**src/rtl/sync_fifo_pkg.sv**
```systemverilog
// sync_fifo_pkg: width and depth helpers shared by the FIFO top and its RAM
package sync_fifo_pkg;

    function automatic int depth(input int aw);
        return 1 << aw;
    endfunction

    function automatic int ptr_w(input int aw);
        return aw + 1;
    endfunction

    function automatic int level_w(input int aw);
        return aw + 1;
    endfunction

endpackage

```
**src/rtl/sync_fifo_level_ram.sv**
```systemverilog
// sync_fifo_level_ram: 1W1R storage array, synchronous write, asynchronous read
//   clk   : write clock
//   we    : write enable
//   waddr : write address
//   wdata : write payload
//   raddr : read address
//   rdata : combinational read payload
module sync_fifo_level_ram
    import sync_fifo_pkg::*;
#(
    parameter int ADDR_WIDTH = 3,
    parameter int DATA_WIDTH = 8
) (
    input  logic                  clk,
    input  logic                  we,
    input  logic [ADDR_WIDTH-1:0] waddr,
    input  logic [DATA_WIDTH-1:0] wdata,
    input  logic [ADDR_WIDTH-1:0] raddr,
    output logic [DATA_WIDTH-1:0] rdata
);

    logic [DATA_WIDTH-1:0] mem [depth(ADDR_WIDTH)];

    always_ff @(posedge clk)
        if (we) mem[waddr] <= wdata;

    assign rdata = mem[raddr];

endmodule

```
**src/rtl/sync_fifo_level.sv**
```systemverilog
// sync_fifo_level: single-clock FIFO with occupancy counter, thresholds and optional registered read data
//   clk, reset_n               : clock, synchronous active-low reset
//   wen, wdata, wfull          : write side, walmost_full when level >= af_thresh
//   ren, rdata, rvalid, rempty : read side, ralmost_empty when level <= ae_thresh
//   level                      : current occupancy 0..DEPTH
//   af_thresh, ae_thresh       : quasi-static thresholds
//   SYNC_FIFO_LEVEL_ERR_EN     : adds err_clr, sticky overflow/underflow
module sync_fifo_level
    import sync_fifo_pkg::*;
#(
    parameter int ADDR_WIDTH = 3,
    parameter int DATA_WIDTH = 8,
    parameter bit REG_OUT    = 0
) (
    input  logic                  clk,
    input  logic                  reset_n,
    input  logic                  wen,
    input  logic [DATA_WIDTH-1:0] wdata,
    output logic                  wfull,
    output logic                  walmost_full,
    input  logic                  ren,
    output logic [DATA_WIDTH-1:0] rdata,
    output logic                  rvalid,
    output logic                  rempty,
    output logic                  ralmost_empty,
    output logic [ADDR_WIDTH:0]   level,
    input  logic [ADDR_WIDTH:0]   af_thresh,
    input  logic [ADDR_WIDTH:0]   ae_thresh
`ifdef SYNC_FIFO_LEVEL_ERR_EN
    ,
    input  logic                  err_clr,
    output logic                  overflow,
    output logic                  underflow
`endif
);

    localparam int FIFO_LEVEL_W = level_w(ADDR_WIDTH);
    localparam int PTR_W = ptr_w(ADDR_WIDTH);
    localparam logic [FIFO_LEVEL_W-1:0] DEPTH = FIFO_LEVEL_W'(depth(ADDR_WIDTH));

    logic [PTR_W-1:0]        wbin, rbin;
    logic [FIFO_LEVEL_W-1:0] level_next;
    logic [DATA_WIDTH-1:0]   ram_rdata;
    logic                    wincr, rincr;

    assign wincr = wen & ~wfull;
    assign rincr = ren & ~rempty;
    assign level_next = level + FIFO_LEVEL_W'(wincr) - FIFO_LEVEL_W'(rincr);

    always_ff @(posedge clk) begin
        if (!reset_n) begin
            wbin          <= '0;
            rbin          <= '0;
            level         <= '0;
            wfull         <= 1'b0;
            rempty        <= 1'b1;
            walmost_full  <= (af_thresh == '0);
            ralmost_empty <= 1'b1;
        end else begin
            wbin          <= wbin + PTR_W'(wincr);
            rbin          <= rbin + PTR_W'(rincr);
            level         <= level_next;
            wfull         <= (level_next == DEPTH);
            rempty        <= (level_next == '0);
            walmost_full  <= (level_next >= af_thresh);
            ralmost_empty <= (level_next <= ae_thresh);
        end
    end

    sync_fifo_level_ram #(
        .ADDR_WIDTH(ADDR_WIDTH),
        .DATA_WIDTH(DATA_WIDTH)
    ) u_ram (
        .clk  (clk),
        .we   (wincr),
        .waddr(wbin[ADDR_WIDTH-1:0]),
        .wdata(wdata),
        .raddr(rbin[ADDR_WIDTH-1:0]),
        .rdata(ram_rdata)
    );

    generate
        if (REG_OUT) begin : g_reg_out
            always_ff @(posedge clk) begin
                if (!reset_n) begin
                    rdata  <= '0;
                    rvalid <= 1'b0;
                end else begin
                    rvalid <= rincr;
                    if (rincr) rdata <= ram_rdata;
                end
            end
        end else begin : g_show_ahead
            assign rdata  = ram_rdata;
            assign rvalid = rincr;
        end
    endgenerate

`ifdef SYNC_FIFO_LEVEL_ERR_EN
    // a new error in the same cycle as err_clr stays set
    always_ff @(posedge clk) begin
        if (!reset_n) begin
            overflow  <= 1'b0;
            underflow <= 1'b0;
        end else begin
            overflow  <= (wen & wfull) ? 1'b1 : err_clr ? 1'b0 : overflow;
            underflow <= (ren & rempty) ? 1'b1 : err_clr ? 1'b0 : underflow;
        end
    end
`endif

endmodule

```
**config.mk**
```make
export PLATFORM = ihp-sg13g2
export DESIGN_NAME = sync_fifo_level
export DESIGN_NICKNAME = d
export VERILOG_FILES = /design/src/rtl/sync_fifo_pkg.sv /design/src/rtl/sync_fifo_level_ram.sv /design/src/rtl/sync_fifo_level.sv
export SDC_FILE = /design/constraint.sdc
export NUM_CORES = 1
export LEC_CHECK = 0
export BUFFER_PORTS_ARGS = -buffer_cell sg13g2_buf_4
export CAP_MARGIN = 20
export CORE_ASPECT_RATIO = 1.1
export CORE_MARGIN = 24
export CORE_UTILIZATION = 55
export CTS_BUF_LIST = sg13g2_buf_2
export DETAILED_ROUTE_END_ITERATION = 16
export GPL_TIMING_DRIVEN = 0
export PLACE_DENSITY = 0.73
export SYNTH_ARGS = -nofsm -noshare
export SYNTH_HDL_FRONTEND = slang
export SYNTH_SLANG_ARGS = --single-unit
```
**constraint.sdc**
```tcl
create_clock -name clk -period 1.3 [get_ports clk]
set_input_delay 0.065 -clock clk [delete_from_list [all_inputs] [get_ports clk]]
set_output_delay 0.065 -clock clk [all_outputs]
set_load 0.005 [all_outputs]
```
* Word-level counts from Yosys, hierarchy flattened
Memory sizes are Yosys's and may differ from the RTL's. A register that Yosys moved wholly into a read port is not among the register bits.
Cells that the tools add are included.
** Storage, ports and cells
- Memory bits (writable) :: 64
- Bits of input ports :: 20
- Memories :: 1
- Flip-flop bits (word level) :: 16
** Memory list
- u_ram.mem :: words 8, width 8, read ports 1, clocked after Yosys merged registers in 1, write ports 1, RTL line sync_fifo_level_ram.sv:22 : logic [DATA_WIDTH-1:0] mem [depth(ADDR_WIDTH)];
** Cells by class
- Bitwise gates (word level) :: 4
- Eq/ne operators :: 1
- $add $sub $neg :: 4
- Reduce and logical (&&, ||, !) cells :: 2
- Muxes and demuxes :: 4
- $lt $le $gt $ge :: 2
** Operators by type and width (count)
- 4-bit by 1-bit adder with 4-bit output :: 3
- 4-bit logical NOT :: 2
- 4-bit == test, second input constant :: 1
- 4-bit greater-or-equal comparator :: 1
- 4-bit <= comparator :: 1
- 4-bit by 1-bit subtractor with 4-bit output :: 1
- 1-bit two-way mux :: 3
- 3-bit two-way mux :: 1
- 1-bit AND :: 2
- 1-bit NOT :: 2

* Longest topological paths before layout
Gate-level depths: netlist of the first run.
- Depth after elaboration :: 6
- Mapped depth :: 8
- Depth with buffers taken out :: 8

* Hierarchy
From an unflattened synthesis of the first run, not the netlist that was laid out.
** Second synthesis, totals
- Cells, all modules :: 281
- Area, all modules :: 7003.4 um^2
** By module, submodules not included
- sync_fifo_level_ram :: area an instance 5370.6 um^2, cells each 175, instances 1
- sync_fifo_level :: area an instance 1632.8 um^2, cells each 106, instances 1

* Least setup slack after synthesis of the first run
No wires, ideal clock.
- Kind :: register to register
- Start :: register rempty
- End :: register walmost_full
- Cell stages (with the launch flop) :: 9
- Data arrival time :: 1.042 ns
- Buffers on the path :: 0
- Library setup time :: 0.127 ns
- Path slack :: 0.131 ns
- Path through :: dfrbpq_1 -> nand2b_2 -> inv_8 -> nand4_1 -> and4_2 -> nor4_2 -> a21oi_1 -> o21ai_1 -> a22oi_1
** On the way
- Cells in the longest elaborated chain, start to end :: 5
** Ends and longest elaborated chain
- start, declared :: RTL line sync_fifo_level.sv:24 : output logic rempty,
- start signal, assigned :: RTL line sync_fifo_level.sv:64 : rempty <= (level_next == '0);
- 1-bit NOT :: RTL line sync_fifo_level.sv:47 : assign rincr = ren & ~rempty;
- 1-bit AND :: RTL line sync_fifo_level.sv:47
- net rvalid :: RTL line sync_fifo_level.sv:23 : output logic rvalid,
- 4-bit by 1-bit subtractor with 4-bit output :: RTL line sync_fifo_level.sv:48 : assign level_next = level + FIFO_LEVEL_W'(wincr) - FIFO_LEVEL_W'(rincr);
- 4-bit greater-or-equal comparator :: RTL line sync_fifo_level.sv:65 : walmost_full <= (level_next >= af_thresh);
- 1-bit two-way mux :: RTL line sync_fifo_level.sv:51 : if (!reset_n) begin
- end signal, assigned :: RTL line sync_fifo_level.sv:57 : walmost_full <= (af_thresh == '0);
- end signal, assigned :: RTL line sync_fifo_level.sv:65
- end, declared :: RTL line sync_fifo_level.sv:20 : output logic walmost_full,
The timed path passes the listed nets, and every way through them passes these cells.
A chain may end at the register's enable or synchronous reset.

* Worst setup path after layout of the first run
- Start :: register rempty
- End :: register walmost_full
** On the way
- Cells in the longest elaborated chain, start to end :: 5
** Ends and longest elaborated chain (RTL line)
- 1-bit NOT :: sync_fifo_level.sv:47
- 1-bit AND :: sync_fifo_level.sv:47
- 4-bit by 1-bit subtractor with 4-bit output :: sync_fifo_level.sv:48
- 4-bit greater-or-equal comparator :: sync_fifo_level.sv:65
- 1-bit two-way mux :: sync_fifo_level.sv:51
Every way passes these cells.

==> results of run 1 <==
-- how the worst max path moves through the flow --
stage          cells after the start                from  slack (ns)                   endpoint
2_1_floorplan                      8   rempty$_SDFF_PN1_        0.13       walmost_full$_DFF_P_
3_3_place_gp                       4    wfull$_SDFF_PN0_       -0.07  u_ram.mem[1][1]$_DFFE_PP_
3_5_place_dp                       7  rbin[0]$_SDFF_PN0_       -0.28                   rdata[2]
4_1_cts                           11   rempty$_SDFF_PN1_       -0.03        level[2]$_SDFF_PN0_
5_1_grt                            9   rempty$_SDFF_PN1_       -0.14       walmost_full$_DFF_P_
6_report                           8   rempty$_SDFF_PN1_       -0.06       walmost_full$_DFF_P_
-- cells by family (layout without fill, tap and decap cells) --
| family | count (synthesis) | after routing |
|---|---|---|
| compound gates | 21 | 21 |
| other cells | 1 | 78 |
| simple gates | 59 | 59 |
| xor+xnor | 10 | 10 |
| buf+inv | 19 | 130 |
| flops | 78 | 78 |
| mux | 90 | 90 |
-- synth_stat cells, types with 4 or more instances --
| cell type | n | area share [%] |
|---|---|---|
| mux2_1 | 74 | 19 |
| nor2_1 | 16 | 1.7 |
| o21ai_1 | 7 | 0.92 |
| mux4_1 | 16 | 8.8 |
| buf_1 | 7 | 0.74 |
| inv_1 | 7 | 0.55 |
| a22oi_1 | 5 | 0.79 |
| dfrbpq_1 | 78 | 55 |
| a21oi_1 | 6 | 0.79 |
| and2_1 | 5 | 0.66 |
| nand2_1 | 6 | 0.63 |
| xnor2_1 | 7 | 1.5 |
| nor2_2 | 5 | 0.79 |
| nand4_1 | 4 | 0.63 |
| nand2b_1 | 4 | 0.53 |
-- metrics by stage --
stage | utilization, % | std cells | hold slack, ns | power, W
3_5_place_dp | 66.6 | 401 | 0.238 | 0.00524
2_1_floorplan | - | 355 | 0.144 | 0.00484
4_1_cts | 72.7 | 453 | 0.00423 | 0.00608
3_3_place_gp | 66.0 | 391 | 0.239 | 0.00519
5_1_grt | 74.7 | 466 | 0.00409 | 0.00638
6_report | 74.7 | 466 | 0.0350 | 0.00611
-- power by group --
part	switching (W)	total [W]	internal (W)
Clock	0.000515	0.000774	0.000259
Sequential	0.000187	0.00413	0.00394
Combinational	0.000432	0.00121	0.000777
-- flip-flops by register name, summed over array words and instances (netlist names) --
name / count
ralmost_empty: 1
rempty: 1
level: 4
wbin: 3
u_ram.mem: 64
walmost_full: 1
wfull: 1
rbin: 3
-- routing by layer --
layer   up-vias  track usage (%)
Metal5        -                0
Metal3       71             10.7
Metal2     1242             19.2
Metal4        2                0
Metal1     1400                -
-- layout make-up --
type                            instances  area [sq um]  area share [%]
Multi-Input combinational cell        180          2920            32.3
Clock buffer                           17           154            1.71
Clock inverter                          2          10.9           0.121
Sequential cell                        78          3830            42.4
Timing Repair Buffer                   95          1370            15.2
Buffer                                  8           122            1.35
Tie cell                               78           566            6.27
Inverter                                8          56.2           0.623
-- tightest hold or removal path, cell delays in order --
cell	delay (ns)
buf_4	0.06
a21oi_1	0.04
o21ai_1	0.05
a21o_1	0.11
-- repair_timing --
item | in CTS | in global routing
hold endpoints to repair | 71 | 0
gates resized for setup | 30 | 16
setup endpoints to repair | 55 | 57
setup buffers | 20 | 15
pin swaps | 7 | 17
hold buffers | 14 | 0
==> qor.yml, run 1 <==
drtIter0Drc: 186
path_buf_inv: 1
grtUsageTotal_pct: 7.20
timing.final.crit_period_ns: 1.36
taps: 0
highest_layer: "Metal5"
skew_ns: 0.0149
htreeDepth: 4
clkSlewWorstSetupHoldPaths_ns: 0.07
min_to: "ralmost_empty$_SDFF_PN1_"
drv_cap: 0
core_sq_um: 12100
crit_slowest_cell: "nor4_2"
via_count: 2715
insertion_delay_ns: 0.33
clock_path_buffers: 2
ys_warn_count: 1
routedWlPerCell_microns: 28.0
gp_congestion: 0.511
hold_class: "input port to register"
antenna_cells: 0
fin_crit_sh_pct: 105
power.density_nw_per_um2: 676
r2r_slack_ns: -0.06
antenna_found_initial: 0
place_ws_ns: -0.285
cts_sinks: 78
rsz0062_at_grt: "yes"
fin_area_sq_um: 9030
worstPathArrival_ns: 1.57
viasPerCell: 5.83
timing.fmax_mhz: 734
synthXorXnorAreaFrac_pct: 2.11
grt_pass1_vias: 2847
initial_utilization_pct: 57.0
slew_headroom_pct: 87.1
drt-metal2-wl_microns: 7200
syn_inst: 278
drc: 0
reg2reg_to: "walmost_full$_DFF_P_"
critical_path_class: "register to register"
placed_cell_area_sq_um: 8040
synth_comb_area_leader: "multiplexers"
r2r_start: "rempty$_SDFF_PN1_"
grt_max_degree: 17
fp.dieH_microns: 165
cp_max_fo: 6
ioPinCount: 37
nets: 486
die_area_sq_um: 25600
violations: "fanout limit, setup timing"
crit_family: "simple AND/OR/NAND/NOR gates"
row_count: 30
max_slew.worst_pin.slew_ns: 0.324
synth_seq_cells: 78
die_w_microns: 155
dpl.hpwl_microns: 8600
drt.antenna.violating_nets: 0
cts_tree: "built"
synth.distinct_cells: 33
place.port_buffers: 36
crit_path_start_kind: "register"
path_cells: "nand2b_2 -> buf_8 -> mux2_1 -> and2_1 -> nor4_2 -> a21oi_2 -> o21ai_1 -> a22oi_1"
syn_area_sq_um: 6890
syn_avg_cell_area_sq_um: 24.8
cts_root_buffer: "buf_2"
cts_made_buffers: 17
synth_compound_area_share_pct: 3.08
wl_microns: 13000
max_stage_delay_ns: 0.21
status: "complete, but fails checks"
leakagePower_nw: 262
ys_seq_area_share_pct: 55.5
ir_worst_vdd_uv: 10600
synth-simple-area-share_pct: 8.74
min_path_cells: 4
fillerInstances: 485
hold_start: "ae_thresh[2]"
drive_gt1_share_pct: 22.3
setup_slack_ns: -0.0623
synth_mux_area_share_pct: 28.3
grt_pass1_wl_microns: 19900
slew_violations: 0
area_growth_pct: 31.1
layout_common_cells: "tiehi (78), mux2_1 (74), dfrbpq_1 (73)"
setup_viol: 3
layout_commonest_cell: "tiehi"
overflow: 0
r2r_cells: 8
fin_setup_tns_ns: -0.0978
wl_metal3_microns: 5360
drt_pass1_iterations: 4
ys.flop_type: "dfrbpq_1"
end_kind: "register"
wl_metal4_microns: 470
drv_fanout: 1
finalHoldViolations: 0
crit_required_ns: 1.51
Note: power is estimated with default switching activity, not from simulation.
==> inputs of run 2 (changes only) <==
--- a/config.mk
+++ b/config.mk
@@ -5,12 +5,14 @@
 export SDC_FILE = /design/constraint.sdc
 export NUM_CORES = 1
 export LEC_CHECK = 0
+export ABC_AREA = 1
 export BUFFER_PORTS_ARGS = -buffer_cell sg13g2_buf_4
 export CAP_MARGIN = 20
 export CORE_ASPECT_RATIO = 1.1
 export CORE_MARGIN = 24
 export CORE_UTILIZATION = 55
 export CTS_BUF_LIST = sg13g2_buf_2
+export CTS_CLUSTER_SIZE = 4
 export DETAILED_ROUTE_END_ITERATION = 16
 export GPL_TIMING_DRIVEN = 0
 export PLACE_DENSITY = 0.73
==> constraint.sdc (replaced) <==
create_clock -name clk -period 1.4 [get_ports clk]
set_input_delay 0.07 -clock clk [delete_from_list [all_inputs] [get_ports clk]]
set_output_delay 0.07 -clock clk [all_outputs]
set_load 0.005 [all_outputs]
==> qor.yml, run 2 <==
htreeDepth: 4  # unchanged
die_w_microns: 155  # +0.41%
cts_root_buffer: "buf_2"
setup_viol: 0  # -3
regMostFlops: "u_ram.mem"
overflow: 0  # unchanged
grt_use_metal3_pct: 12.4  # +1.6 points
wl_microns: 14900  # +15%
regArea_sq_um: 3820  # -0.14%
synth-simple-area-share_pct: 18.1  # +9.4 points
synth_commonest_cells: "o21ai_1 (108), dfrbpq_1 (78), nand2_1 (77), inv_1 (41), nor2_1 (36)"
syn_area_sq_um: 6970  # +1.2%
power_frac_comb_pct: 27.9  # +8.1 points
fillerInstances: 585  # +21%
wl_metal4_microns: 636  # +35%
violations: "fanout limit"
cts_made_buffers: 17  # unchanged
synthXorXnorAreaFrac_pct: 0.625  # -1.5 points
grt_use_metal2_pct: 21.0  # +1.8 points
grtUsageTotal_pct: 8.14  # +0.93 points
slew_headroom_pct: 89.0  # +1.9 points
synth_mux_area_share_pct: 2.08  # -26 points
cp_max_fo: 8  # +2
synth.top_cell.area_share_pct: 54.8  # -0.65 points
fin_util_pct: 72.2  # -2.5 points
crit_path_start_kind: "register"
status: "complete, but fails checks"
max_slew.worst_pin.slew_ns: 0.275  # -0.0486 ns
critical_path_class: "register to output port"
grt_pass1_wl_microns: 23300  # +17%
fin_crit_sh_pct: 96.3
p_switching_w: 0.00175  # +54%
area_growth_pct: 25.8
nets: 632  # +30%
switching_share_pct: 25.9  # +7.3 points
clkSlewWorstSetupHoldPaths_ns: 0.06  # about the same
synth_area_leaders: "dfrbpq_1 (55%), o21ai_1 (14%), nand2_1 (8.0%)"
clock_path_buffers: 2  # unchanged
reg.largest.list: "u_ram.mem (64), level (4)"
insertion_delay_ns: 0.33  # about the same
cts_tree: "built"
antenna_cells: 0  # unchanged
row_count: 30  # unchanged
initial_utilization_pct: 57.4  # +0.42 points
finalHoldViolations: 0  # unchanged
leakagePower_nw: 261  # -0.53%
cts_sinks: 78  # unchanged
wl_metal3_microns: 6330  # +18%
ys.flop_type: "dfrbpq_1"
layout_common_cells: "o21ai_1 (108), tiehi (78), dfrbpq_1 (76)"
synth_comb_area_leader: "compound AO/OA/AOI/OAI gates"
layout_commonest_cell: "o21ai_1"
via_count: 3499  # +29%
drt.antenna.violating_nets: 0  # unchanged
drv_cap: 0  # unchanged
multi_input_area_sq_um: 2770  # -5.1%
grt_pass1_vias: 3425  # +20%
cellInternalPower_w: 0.00500  # +0.55%
rsz0062_at_grt: "yes"
dpl.hpwl_microns: 11600  # +35%
grt_util_metal4_pct: 0.0690  # +0.069 points
drtIter0Drc: 297  # +60%
ys_seq_area_share_pct: 54.8  # -0.65 points
synth_seq_cells: 78  # unchanged
skew_ns: 0.00725  # -0.00762 ns
timing.fmax_mhz: 741
clock_power_share_pct: 10.6  # -2.1 points
drv_fanout: 1  # unchanged
busiest_layer: "Metal2"
taps: 0  # unchanged
syn_avg_cell_area_sq_um: 15.5  # -38%
power.density_nw_per_um2: 770  # +14%
synth_top_area_cell: "dfrbpq_1"
placed_cell_area_sq_um: 8190  # +1.8%
grt_max_degree: 17  # unchanged
gp_congestion: 0.484  # -5.2%
end_kind: "output port"
seqPwrFrac_pct: 61.5  # -6.0 points
core_sq_um: 12100  # +0.45%
synth.distinct_cells: 24  # -27%
drt-metal2-wl_microns: 7980  # +11%
antenna_found_initial: 0  # unchanged
drc: 0  # unchanged
ioPinCount: 37  # unchanged
drive_gt1_share_pct: 19.8  # -2.5 points
routedWlPerCell_microns: 24.4  # -13%
viasPerCell: 5.72  # -1.9%
yosysMostFrequentCell: "o21ai_1"
synth_compound_area_share_pct: 18.2  # +15 points
slew_violations: 0  # unchanged
hold_class: "input port to register"
ys_warn_count: 1  # unchanged
syn_inst: 451  # +62%
fin_area_sq_um: 8770  # -2.9%
place.port_buffers: 36  # unchanged
largest_reg_flops: 64  # unchanged
crit_required_ns: 1.33  # -0.18 ns
fin_setup_tns_ns: 0  # +0.0978 ns
fp.dieH_microns: 166  # +0.42%
ir_worst_vdd_uv: 16400  # +55%
timing.final.crit_period_ns: 1.35
die_area_sq_um: 25800  # +0.83%
drt_pass1_iterations: 4  # unchanged
worstPathArrival_ns: 1.28  # -0.29 ns
==> run 2: changes by cell type after synthesis, moves of 10 or more <==
cell and change:
a21oi_1 +23, buf_1 +10, inv_1 +34, mux2_1 -66, mux4_1 -16, nand2_1 +71, nand2_2 +16, nand3_1 +10
nor2_1 +20, o21ai_1 +101
==> run 2: power groups by stage <==
stage | registers [W] | clock network (W) | logic [W]
floorplan | 0.00413 | 0 | 0.00112
CTS | 0.00415 | 0.000724 | 0.00183
detailed placement | 0.00420 | 0 | 0.00179
global route | 0.00419 | 0.000816 | 0.00213
global placement | 0.00418 | 0 | 0.00171
finish | 0.00415 | 0.000712 | 0.00189
==> run 2: cells by family after synthesis <==
group / count (synthesis)
AND/OR/NAND/NOR: 156
other: 1
flip-flops: 78
AO/OA/AOI/OAI: 139
multiplexers: 8
XOR/XNOR: 3
buffers and inverters: 66
==> run 2: what timing repair did <==
action | 4_1_cts | 5_1_grt
hold endpoints to repair | 7 | 1
hold buffers | 8 | 1
setup buffers | 2 | 0
gates resized for setup | 24 | 31
pin swaps | 2 | 4
setup endpoints to repair | 8 | 31
==> run 2: layout make-up <==
| cell class | count | area share, % |
|---|---|---|
| Tie cell | 78 | 6.46 |
| Timing Repair Buffer | 66 | 11.0 |
| Clock inverter | 2 | 0.124 |
| Multi-Input combinational cell | 306 | 31.6 |
| Inverter | 43 | 2.88 |
| Sequential cell | 78 | 43.6 |
| Buffer | 22 | 2.55 |
| Clock buffer | 17 | 1.76 |
==> run 2: worst max-delay path, stage by stage, from the launching register on <==
cell	delay, ns
dfrbpq_2	0.24
inv_4	0.05
buf_2	0.09
buf_8	0.09
a21oi_2	0.07
o21ai_1	0.10
o21ai_1	0.09
mux2_1	0.14
buf_4	0.09
==> run 2: final timing paths <==
| path | from | end | slack [ns] | cells past startpoint |
|---|---|---|---|---|
| worst max-delay path | rbin[2]$_SDFF_PN0_ | rdata[2] | 0.05 | 8 |
| worst min-delay path | af_thresh[2] | walmost_full$_DFF_P_ | 0.08 | 5 |
| worst max register to register | rempty$_SDFF_PN1_ | wfull$_SDFF_PN0_ | 0.14 | 8 |
| worst min register to register | u_ram.mem[2][0]$_DFFE_PP_ | u_ram.mem[2][0]$_DFFE_PP_ | 0.30 | 2 |
==> run 2: through the flow <==
step / setup slack (ns) / total power (W) / hold WS (ns) / cells
after CTS: 0.00187 / 0.00670 / 0.00374 / 611
final: 0.0511 / 0.00675 / 0.0767 / 612
after detailed placement: 0.0354 / 0.00599 / 0.243 / 583
after global placement: 0.166 / 0.00589 / 0.241 / 564
after global routing: -0.0624 / 0.00714 / 0.0396 / 612
after floorplan: 0.355 / 0.00525 / 0.147 / 528
==> run 2: layer usage <==
| metal | vias to the layer above | part of all wire [%] |
|---|---|---|
| Metal1 | 1788 | - |
| Metal2 | 1584 | 53 |
| Metal3 | 125 | 42 |
| Metal4 | 2 | 4.3 |
| Metal5 | - | 0.027 |
==> inputs of run 3 (changes only) <==
--- a/config.mk
+++ b/config.mk
@@ -6,7 +6,7 @@
 export NUM_CORES = 1
 export LEC_CHECK = 0
 export ABC_AREA = 1
-export BUFFER_PORTS_ARGS = -buffer_cell sg13g2_buf_4
+export BUFFER_PORTS_ARGS = -buffer_cell sg13g2_buf_2
 export CAP_MARGIN = 20
 export CORE_ASPECT_RATIO = 1.1
 export CORE_MARGIN = 24
==> qor.yml, run 3 (synthesized netlist as in run 2, its figures left out) <==
core_sq_um: 12100  # unchanged
via_count: 3561  # +1.8%
clock_path_buffers: 2  # unchanged
rsz0062_at_grt: "yes"
finalHoldViolations: 0  # unchanged
drv_cap: 0  # unchanged
timing.final.crit_period_ns: 1.37  # +0.0233 ns
overflow: 0  # unchanged
gp_congestion: 0.486  # +0.33%
grt_pass1_wl_microns: 22800  # -1.9%
drc: 0  # unchanged
slew_headroom_pct: 88.1  # -0.93 points
htreeDepth: 4  # unchanged
place_ws_ns: 0.0102  # -0.0252 ns
setup_slack_ns: 0.0278  # -0.0233 ns
initial_utilization_pct: 57.4  # unchanged
hold_class: "input port to register"
fin_area_sq_um: 8940  # +1.9%
violations: "fanout limit"
regMostFlops: "u_ram.mem"
antenna_cells: 0  # unchanged
layout_commonest_cell: "o21ai_1"
placed_cell_area_sq_um: 7990  # -2.4%
die_area_sq_um: 25800  # unchanged
drv_fanout: 1  # unchanged
layout_common_cells: "o21ai_1 (108), tiehi (78), nand2_1 (76), dfrbpq_1 (76), buf_2 (64)"
wl_microns: 15400  # +3.3%
max_slew.worst_pin.slew_ns: 0.299  # +0.0233 ns
antenna_found_initial: 0  # unchanged
drive_gt1_share_pct: 22.0  # +2.2 points
crit_path_start_kind: "register"
grt_pass1_vias: 3424  # -0.029%
skew_ns: 0.0161  # +0.00881 ns
status: "complete, but fails checks"
clkSlewWorstSetupHoldPaths_ns: 0.08  # +0.02 ns
fillerInstances: 574  # -1.9%
largest_reg_flops: 64  # unchanged
grtUsageTotal_pct: 8.03  # -0.11 points
insertion_delay_ns: 0.34  # about the same
timing.fmax_mhz: 729  # -1.7%
taps: 0  # unchanged
dp_cells: 583  # unchanged
multi_input_area_sq_um: 2830  # +2.0%
viasPerCell: 5.71  # -0.19%
slew_violations: 0  # unchanged
end_kind: "output port"
setup_viol: 0  # unchanged
power.density_nw_per_um2: 748  # -2.8%
cts_made_buffers: 17  # unchanged
critical_path_class: "register to output port"
area_growth_pct: 28.2
routedWlPerCell_microns: 24.7  # +1.3%
dpl.hpwl_microns: 11400  # -2.0%
drt.antenna.violating_nets: 0  # unchanged
place.port_buffers: 36  # unchanged
cp_max_fo: 5  # -3
ir_worst_vdd_uv: 12900  # -22%
fin_crit_sh_pct: 98.0  # +1.7 points
regArea_sq_um: 3820  # unchanged
cts_root_buffer: "buf_2"
drt_pass1_iterations: 5  # +1
cts_sinks: 78  # unchanged
nets: 644  # +1.9%
fp.dieH_microns: 166  # unchanged
ioPinCount: 37  # unchanged
fin_cells: 624  # +2.0%
row_count: 30  # unchanged
crit_required_ns: 1.33  # about the same
leakagePower_nw: 252  # -3.4%
drtIter0Drc: 261  # -12%
grt_max_degree: 17  # unchanged
cts_tree: "built"
reg.largest.list: "u_ram.mem (64), level (4)"
worstPathArrival_ns: 1.30  # +0.02 ns
die_w_microns: 155  # unchanged
## run 3: cell count changes in the layout (fill, tap and decap cells not counted), sizes merged
cell,delta
buf,+13
dlygate4sd3,-1
## run 3: layout make-up
cell class | instances | area share [%]
Tie cell | 78 | 6.34
Buffer | 22 | 3.92
Clock inverter | 2 | 0.122
Clock buffer | 17 | 1.73
Inverter | 43 | 2.90
Sequential cell | 78 | 42.8
Multi-Input combinational cell | 306 | 31.7
Timing Repair Buffer | 78 | 10.5
## run 3: timing repair
action	CTS	global route
gates resized for setup	21	64
pin swaps	2	17
setup buffers	2	13
hold buffers	8	0
hold endpoints to repair	7	0
endpoints found under the setup margin	8	33
## run 3: stage by stage
step | TNS, ns | hold WS (ns) | utilization [%] | total power [W]
final | 0 | 0.0184 | 73.6 | 0.00669
after global routing | -0.272 | 0.00399 | 73.6 | 0.00705
after CTS | 0 | 0.0117 | 69.0 | 0.00657
after detailed placement | 0 | 0.263 | 65.9 | 0.00586
after global placement | 0 | 0.257 | 64.7 | 0.00576
after floorplan | 0 | 0.147 | - | 0.00525
## run 3: final timing paths
check	from	end	slack [ns]	cells after the start
worst max-delay path	rbin[2]$_SDFF_PN0_	rdata[2]	0.03	7
worst min-delay path	wen	wbin[0]$_SDFF_PN0_	0.02	5
worst max register to register	wfull$_SDFF_PN0_	u_ram.mem[2][5]$_DFFE_PP_	0.13	8
worst min register to register	u_ram.mem[3][6]$_DFFE_PP_	u_ram.mem[3][6]$_DFFE_PP_	0.30	2
## run 3: worst max-delay path, stage by stage, from the launching register on
cell	delay [ns]
dfrbpq_2	0.25
inv_8	0.06
buf_16	0.08
buf_16	0.07
o21ai_1	0.17
o21ai_1	0.12
mux2_1	0.14
buf_2	0.08
## run 3: report_power, final
part,total [W],internal [W],switching (W)
combinational,0.00181,0.000766,0.00104
sequential,0.00415,0.00390,0.000247
clock,0.000725,0.000241,0.000485
## run 3: per-layer routing
metal,vias up,wire length [microns],GRT usage [%]
Metal5,-,9,0
Metal4,4,725,0.328
Metal3,124,6210,12.4
Metal2,1620,8480,20.2
Metal1,1813,-,-
